`src/rtl/spu_fetch_pair_buffer.sv`:
```
// spu_fetch_pair_buffer: IF-side fetch engine and pair queue for the
// dual-issue SPU decoder.
// Ports: clk, reset (async, active-high); enable/flush/flush_target from
//   decode; imem_req/imem_addr out, imem_rvalid/imem_rdata back from
//   instruction memory; instruction1/instruction2/pair_valid present the
//   head pair; fetch_pc is the address of the next request.
module spu_fetch_pair_buffer #(
  parameter int               DEPTH           = 4,
  parameter int               MAX_OUTSTANDING = 2,
  parameter int               ADDR_W          = 32,
  parameter logic [ADDR_W-1:0] RESET_PC       = '0,
  parameter logic [31:0]      NOP_INSN        = 32'h40200000
) (
  input  logic              clk,
  input  logic              reset,
  input  logic              enable,
  input  logic              flush,
  input  logic [ADDR_W-1:0] flush_target,
  output logic              imem_req,
  output logic [ADDR_W-1:0] imem_addr,
  input  logic              imem_rvalid,
  input  logic [63:0]       imem_rdata,
  output logic [31:0]       instruction1,
  output logic [31:0]       instruction2,
  output logic              pair_valid,
  output logic [ADDR_W-1:0] fetch_pc
);
  localparam int PW = $clog2(DEPTH);
  localparam int CW = $clog2(DEPTH + 1);
  localparam int OW = $clog2(MAX_OUTSTANDING + 1);

  logic [63:0]       pairMem [DEPTH];
  logic [PW-1:0]     rdPtr;
  logic [PW-1:0]     wrPtr;
  logic [CW-1:0]     count;
  logic [OW-1:0]     outstanding;
  logic [OW-1:0]     discard;
  logic              kill;
  logic [ADDR_W-1:0] pc;
  logic [ADDR_W-1:0] alignedPc;
  logic              creditFree;
  logic              slotFree;
  logic              drop;
  logic              doEnq;
  logic              doDeq;
  logic [63:0]       headPair;

  assign alignedPc = {pc[ADDR_W-1:3], 3'b000};

  // Stale (discarded) requests still occupy the memory pipe, so they
  // count against the in-flight credit but not against FIFO space.
  assign creditFree =
    (32'(outstanding) + 32'(discard)) < 32'(MAX_OUTSTANDING);
  assign slotFree =
    (32'(count) + 32'(outstanding)) < 32'(DEPTH);

  assign imem_req  = !reset && !flush && creditFree && slotFree;
  assign imem_addr = alignedPc;
  assign fetch_pc  = pc;

  assign drop  = imem_rvalid && (discard != '0);
  assign doEnq = imem_rvalid && !drop && !flush;
  assign doDeq = enable && pair_valid && !flush;

  assign pair_valid   = (count != '0);
  assign headPair     = pairMem[rdPtr];
  assign instruction1 = pair_valid ? headPair[63:32] : NOP_INSN;
  assign instruction2 = pair_valid ? headPair[31:0]  : NOP_INSN;

  always_ff @(posedge clk or posedge reset) begin
    if (reset) begin
      rdPtr       <= '0;
      wrPtr       <= '0;
      count       <= '0;
      outstanding <= '0;
      discard     <= '0;
      kill        <= 1'b0;
      pc          <= RESET_PC;
    end else if (flush) begin
      rdPtr       <= '0;
      wrPtr       <= '0;
      count       <= '0;
      // Everything still in the memory pipe becomes stale; a response
      // landing this cycle has already left the pipe.
      discard     <= discard + outstanding - OW'(imem_rvalid);
      outstanding <= '0;
      pc          <= flush_target;
      kill        <= flush_target[2];
    end else begin
      if (imem_req) begin
        pc <= alignedPc + ADDR_W'(8);
      end
      if (drop) begin
        discard <= discard - OW'(1);
      end
      if (doEnq) begin
        wrPtr <= wrPtr + PW'(1);
        kill  <= 1'b0;
      end
      if (doDeq) begin
        rdPtr <= rdPtr + PW'(1);
      end
      outstanding <= outstanding + OW'(imem_req) - OW'(doEnq);
      count       <= count + CW'(doEnq) - CW'(doDeq);
    end
  end

  // A target in the odd word of a pair must not execute the even word.
  always_ff @(posedge clk) begin
    if (doEnq) begin
      pairMem[wrPtr] <= {kill ? NOP_INSN : imem_rdata[63:32],
                         imem_rdata[31:0]};
    end
  end

endmodule

```
`config.mk`:
```
export PLATFORM = ihp-sg13g2
export DESIGN_NAME = spu_fetch_pair_buffer
export DESIGN_NICKNAME = d
export VERILOG_FILES = /design/src/rtl/spu_fetch_pair_buffer.sv
export SDC_FILE = /design/constraint.sdc
export NUM_CORES = 1
export LEC_CHECK = 0
export BUFFER_PORTS_ARGS = -buffer_cell sg13g2_buf_2
export CAP_MARGIN = 20
export CORE_MARGIN = 35
export CORE_UTILIZATION = 50
export CTS_BUF_LIST = sg13g2_buf_16
export CTS_CLUSTER_SIZE = 6
export DETAILED_ROUTE_END_ITERATION = 8
export PLACE_DENSITY = 0.77
export SETUP_SLACK_MARGIN = 0.05
export SYNTH_ARGS = -nofsm -noshare
export SYNTH_HDL_FRONTEND = slang
export SYNTH_SLANG_ARGS = --single-unit
```
`constraint.sdc`:
```
create_clock -name clk -period 3.5 [get_ports clk]
set_input_delay 1.05 -clock clk [delete_from_list [all_inputs] [get_ports clk]]
set_output_delay 1.05 -clock clk [all_outputs]
set_load 0.03 [all_outputs]
```
==> results.json, run 1 <==
{
  "status": "completed",
  "num_vias": 10456,
  "worstHoldPathType": "flip-flop to flip-flop",
  "setup_tns_ns": 0,
  "cts_setup_buffers": 0,
  "power.density_nw_per_um2": 378,
  "synth_commonest_cells": "dfrbpq_1, nand2_1, o21ai_1",
  "areaGrowthSynthToFinish_pct": 24.7,
  "arrival_ns": 1.83,
  "cts_resized": 0,
  "cts_tree": "done",
  "syn_area_um2": 26500,
  "final.fill_count": 2463,
  "yosysUniqueCellTypes": 38,
  "antenna_found_initial": 0,
  "drv_fanout": 0,
  "synthSimpleGateAreaFrac_pct": 12.9,
  "seq_area_um2": 14700,
  "cap_violations": 0,
  "die_w_um": 300,
  "clock-sinks": 300,
  "drt_pass1_iterations": 6,
  "p_switching_mw": 2.68,
  "switching_share_pct": 21.5,
  "synthXorXnorAreaFrac_pct": 0.602,
  "h-tree-depth": 3,
  "irDropWorstVdd_mv": 4.71,
  "core_um2": 52100,
  "crit_start": "rdPtr[0]",
  "rrSetupSlack_ns": 1.67,
  "holdWs_ns": 0.281,
  "initial_core_util_pct": 50.8,
  "critPathRequiredTime_ns": 2.45,
  "synth_area_leaders": "dfrbpq_1, mux2_1, mux4_1",
  "hold_viol_final": 0,
  "cts_root_buffer": "buf_16",
  "syn-mean-instance-area_um2": 20.9,
  "cp_max_fo": 8,
  "grtUsageTotal_pct": 7.72,
  "nWellTaps": 0,
  "yosys.area.top_type": "dfrbpq_1",
  "cellLeakagePower_nw": 1440,
  "fin_util_pct": 63.4,
  "num_rows": 60,
  "cp-start-kind": "flip-flop",
  "routed_wl_mm": 54.8,
  "end_kind": "output pin",
  "netlist_instances": 1266,
  "numCtsBuffers": 59,
  "worst_clock_skew_ns": 0.00823,
  "max_slew_margin_pct": 82.8,
  "crit_type": "flip-flop to output pin",
  "fin_crit_sh_pct": 82.4,
  "period_minus_slack_ns": 2.88,
  "final_layout_size_suffix_gt1_share_pct": 17.2,
  "synth_comb_area_leader": "multiplexers",
  "grt_pass1_wl_mm": 81.8,
  "drt-initial-drc-count": 502,
  "synth_mux_area_share_pct": 18.5,
  "yosys_warnings": 1,
  "ys_seq_area_share_pct": 55.4,
  "synth-main-ff-cell": "dfrbpq_1",
  "p_int_mw": 9.80,
  "io_pins": 231,
  "p_seq_share_pct": 50.4,
  "synth_compound_area_share_pct": 6.92,
  "tightestPinTransition_ns": 0.431,
  "dpl.hpwl_mm": 42.7,
  "drv_slew": 0,
  "die-area_um2": 90200,
  "insertion_delay_ns": 0.27,
  "drcViolationCount": 0,
  "grt_max_degree": 9,
  "place_congestion": 0.562,
  "die_height_um": 300,
  "yosysMostFrequentCell": "dfrbpq_1",
  "portBuffers": 227,
  "comb_power_share_pct": 18.9,
  "worstHoldStart": "pairMem[2][57]",
  "grt_pass1_vias": 11142,
  "yosys.area.top_type_share_pct": 55.4,
  "ys_ff_latch": 300,
  "reg2reg_from": "fetch_pc[5]",
  "setup_viol": 0,
  "grt_remaining_overflow": 0,
  "cts_buffer_depth": 3,
  "final_nets": 1912,
  "wire_per_inst_um": 30.2,
  "clkTransAtPathRegs_ns": 0.02,
  "final_area_um2": 33100,
  "viasPerCell": 5.76,
  "multi_input_area_um2": 10300,
  "fmaxAchievable_ghz": 0.347,
  "hold_buffers": 0,
  "power_frac_clock_pct": 30.7,
  "place_area_um2": 30100,
  "antenna_cells": 0,
  "rsz0062_at_grt": "false",
  "ant_nets": 0
}
==> flip-flops by register name (all words and copies together) (netlist names) <==
register and cells:
pairMem 256, fetch_pc 32, count 3, discard 2
outstanding 2, rdPtr 2, wrPtr 2, kill 1
==> worst max-delay path: stages (launching register included) <==
cell and delay (ns):
dfrbpq_1 0.34, buf_2 0.26, buf_1 0.40, mux4_1 0.36, and2_1 0.10, buf_2 0.11
==> placed cells by master, fill, tap and decap left out, types with 64 or more instances in the layout <==
| master | synthesis | routed |
|---|---|---|
| dfrbpq_1 | 300 | 300 |
| and2_1 | 66 | 66 |
| mux4_1 | 64 | 64 |
| buf_16 | 0 | 65 |
| tiehi | 1 | 256 |
| o21ai_1 | 153 | 153 |
| mux2_1 | 135 | 135 |
| buf_2 | 33 | 236 |
| buf_1 | 67 | 128 |
| nand2_1 | 164 | 164 |
==> logic make-up after synthesis <==
logic type,count (synthesis)
compound gates,195
xor+xnor,11
buf+inv,162
flops,300
mux,200
other cells,2
simple gates,396
==> final timing paths <==
path | endpoint | cells past startpoint
max in group asynchronous | fetch_pc[20] | 5
setup reg to reg | fetch_pc[20] | 6
min in group asynchronous | fetch_pc[10] | 2
hold / removal | pairMem[2][57] | 2
setup / recovery | instruction2[7] | 5
hold reg to reg | pairMem[2][57] | 2
==> cell type report <==
type                            instances  share of cell area, %
Sequential cell                       300                   44.5
Clock buffer                           65                   8.92
Multi-Input combinational cell        802                   31.2
Timing Repair Buffer                  365                   9.33
Inverter                               24                  0.412
Tie cell                              259                   5.69
==> metrics by stage <==
stage	total power, mW	cells	setup WS (ns)
2_1_floorplan	8.00	1523	0.741
3_3_place_gp	8.60	1750	0.652
3_5_place_dp	8.69	1750	0.657
4_1_cts	12.5	1815	0.533
5_1_grt	12.9	1815	0.453
6_report	12.5	1815	0.617
==> power groups by stage <==
stage	combinational [mW]	clock, mW	sequential [mW]
floorplan	1.78	0	6.22
global placement	2.32	0	6.29
detailed placement	2.36	0	6.33
CTS	2.38	3.86	6.30
global route	2.56	3.98	6.36
finish	2.36	3.83	6.29
==> per-layer routing <==
layer   track usage, %  wire [µm]  vias up
Metal5               0          0        -
Metal3            12.1      23500      117
Metal4          0.0141        483        0
Metal2            19.5      30800     4781
Metal1               -          -     5558
Note: power is estimated with default switching activity, not from simulation.
==> run 2: changes to the inputs <==
--- a/config.mk
+++ b/config.mk
@@ -12,7 +12,7 @@
 export CTS_BUF_LIST = sg13g2_buf_16
 export CTS_CLUSTER_SIZE = 6
 export DETAILED_ROUTE_END_ITERATION = 8
-export PLACE_DENSITY = 0.77
+export PLACE_DENSITY = 0.8
 export SETUP_SLACK_MARGIN = 0.05
 export SYNTH_ARGS = -nofsm -noshare
 export SYNTH_HDL_FRONTEND = slang
==> constraint.sdc (replaced) <==
create_clock -name clk -period 2.5 [get_ports clk]
set_input_delay 0.75 -clock clk [delete_from_list [all_inputs] [get_ports clk]]
set_output_delay 0.75 -clock clk [all_outputs]
set_load 0.03 [all_outputs]
==> run 2 against run 1 <==
Power rose by 40%. Combinational power rose by 41%. Critical endpoint is now instruction2[28]. Global-route usage rose by 0.14 points. Clock power rose by 40%. Count of clock-buffer cells in the layout did not move. Non-clock buffer count rose by 6.
==> results.json, run 2 (synthesis results as in run 1) <==
{
  "max_slew_margin_pct": 84.5,
  "end_kind": "output pin",
  "status": "completed",
  "crit_type": "flip-flop to output pin",
  "stdcell_count": 1821,
  "final_common_cell": "dfrbpq_1",
  "place_congestion": 0.568,
  "cellLeakagePower_nw": 1430,
  "drt-initial-drc-count": 555,
  "cts_buffer_depth": 3,
  "cp_max_fo": 8,
  "grt_pass1_wl_mm": 83.0,
  "cp_num_buf_inv": 3,
  "clock-sinks": 300,
  "reg2reg_from": "discard[0]",
  "place_ws_ns": 0.186,
  "timing.final.ws_setup_ns": 0.212,
  "grtUsageTotal_pct": 7.86,
  "antenna_cells": 0,
  "finalPower_mw": 17.5,
  "cap_violations": 0,
  "final.fill_count": 2464,
  "nWellTaps": 0,
  "rrSetupSlack_ns": 0.70,
  "largest_register": "pairMem",
  "cp_top_family": "buffers and inverters",
  "wl_metal3_mm": 23.9,
  "areaGrowthSynthToFinish_pct": 25.2,
  "drcViolationCount": 0,
  "cts_tree": "done",
  "slowest_delay_ns": 0.40,
  "power.density_nw_per_um2": 528,
  "slowest_stage": "dfrbpq_1",
  "grt_util_metal2_pct": 19.9,
  "critPathRequiredTime_ns": 1.75,
  "fin_crit_sh_pct": 91.5,
  "cts_resized": 0,
  "worstHoldPathType": "flip-flop to flip-flop",
  "place_area_um2": 30200,
  "fmaxAchievable_ghz": 0.437,
  "clkTransAtPathRegs_ns": 0.02,
  "switching_share_pct": 21.5,
  "final_area_um2": 33200,
  "mostFrequentLayoutCells": "dfrbpq_1, tiehi, buf_2, nand2_1, o21ai_1",
  "arrival_ns": 1.54,
  "cts_setup_buffers": 0,
  "wl_metal2_mm": 30.9,
  "die-area_um2": 90200,
  "place_inst": 1756,
  "seq_area_um2": 14700,
  "dpl.hpwl_mm": 43.2,
  "routed_wl_mm": 55.7,
  "cts_root_buffer": "buf_16",
  "wire_per_inst_um": 30.6,
  "drv_slew": 0,
  "num_rows": 60,
  "viasPerCell": 5.88,
  "irDropWorstVdd_mv": 7.81,
  "drv_fanout": 0,
  "grt_pass1_vias": 11233,
  "reg2regPathDepth": 7,
  "ant_nets": 0,
  "path_cells": "buf_8 > buf_1 > mux4_1 > and2_1 > buf_2",
  "comb_power_share_pct": 19.0,
  "die_height_um": 300,
  "crit_start": "rdPtr[1]",
  "regToRegEndpoint": "pairMem[3][1]",
  "numCtsBuffers": 59,
  "multi_input_area_um2": 10300,
  "p_seq_share_pct": 50.4,
  "p_switching_mw": 3.76,
  "grt_busiest_layer": "Metal2",
  "antenna_found_initial": 0,
  "num_vias": 10704,
  "h-tree-depth": 3,
  "cp-start-kind": "flip-flop",
  "power_frac_clock_pct": 30.6,
  "endpoint": "instruction2[28]",
  "rsz0062_at_grt": "false",
  "largest_reg_flops": 256,
  "grt_remaining_overflow": 0,
  "setup_viol": 0,
  "portBuffers": 227,
  "period_minus_slack_ns": 2.29,
  "drt_pass1_iterations": 4,
  "use_metal4_pct": 0.0141,
  "io_pins": 231,
  "core_um2": 52100,
  "grt_max_degree": 9,
  "grtUsagemetal3_pct": 12.2,
  "initial_core_util_pct": 50.8,
  "worst_clock_skew_ns": 0.00919,
  "final_nets": 1918,
  "hold_viol_final": 0,
  "setup_tns_ns": 0,
  "cp.depth": 5,
  "wl_metal4_um": 893,
  "p_int_mw": 13.7,
  "final_layout_size_suffix_gt1_share_pct": 17.5,
  "insertion_delay_ns": 0.28,
  "die_w_um": 300,
  "hold_buffers": 0,
  "tightestPinTransition_ns": 0.390
}
run 2: cell count changes in the layout (fill, tap and decap cells not counted):
cell,previous run,this run
buf_2,236,235
buf_4,1,4
buf_8,0,4
run 2: metrics by stage:
stage	utilization, %	hold slack, ns
after CTS	63.6	0.281
after floorplan	-	0.262
after global placement	58.0	0.271
final	63.6	0.279
after detailed placement	58.0	0.275
after global routing	63.6	0.290
run 2: cell type report:
class | count | area share (%)
Inverter | 24 | 0.410
Multi-Input combinational cell | 802 | 31.1
Timing Repair Buffer | 371 | 9.68
Tie cell | 259 | 5.66
Sequential cell | 300 | 44.3
Clock buffer | 65 | 8.88
run 2: metal layers:
layer | share of wire (%) | vias to the layer above
Metal2 | 55 | 4940
Metal4 | 1.6 | 0
Metal1 | - | 5571
Metal3 | 43 | 193
Metal5 | 0 | -
run 2: worst min-delay path: stages, from the launching register on:
cell and delay (ns):
dfrbpq_1 0.17, nand2_1 0.04, o21ai_1 0.04
run 2: power by group through the flow:
stage | Combinational, mW | Sequential (mW) | Clock [mW]
after floorplan | 2.49 | 8.71 | 0
after detailed placement | 3.32 | 8.87 | 0
after global placement | 3.25 | 8.81 | 0
after CTS | 3.35 | 8.83 | 5.40
after global routing | 3.60 | 8.93 | 5.58
final | 3.32 | 8.83 | 5.36
run 2: worst min-delay path by stage:
stage | from | endpoint | slack, ns | cells past startpoint
after detailed placement | pairMem[0][60] | pairMem[0][60] | 0.28 | 2
after floorplan | pairMem[1][32] | pairMem[1][32] | 0.26 | 2
after CTS | pairMem[0][60] | pairMem[0][60] | 0.28 | 2
final | pairMem[3][33] | pairMem[3][33] | 0.28 | 2
after global routing | pairMem[3][55] | pairMem[3][55] | 0.29 | 2
after global placement | pairMem[1][34] | pairMem[1][34] | 0.27 | 2
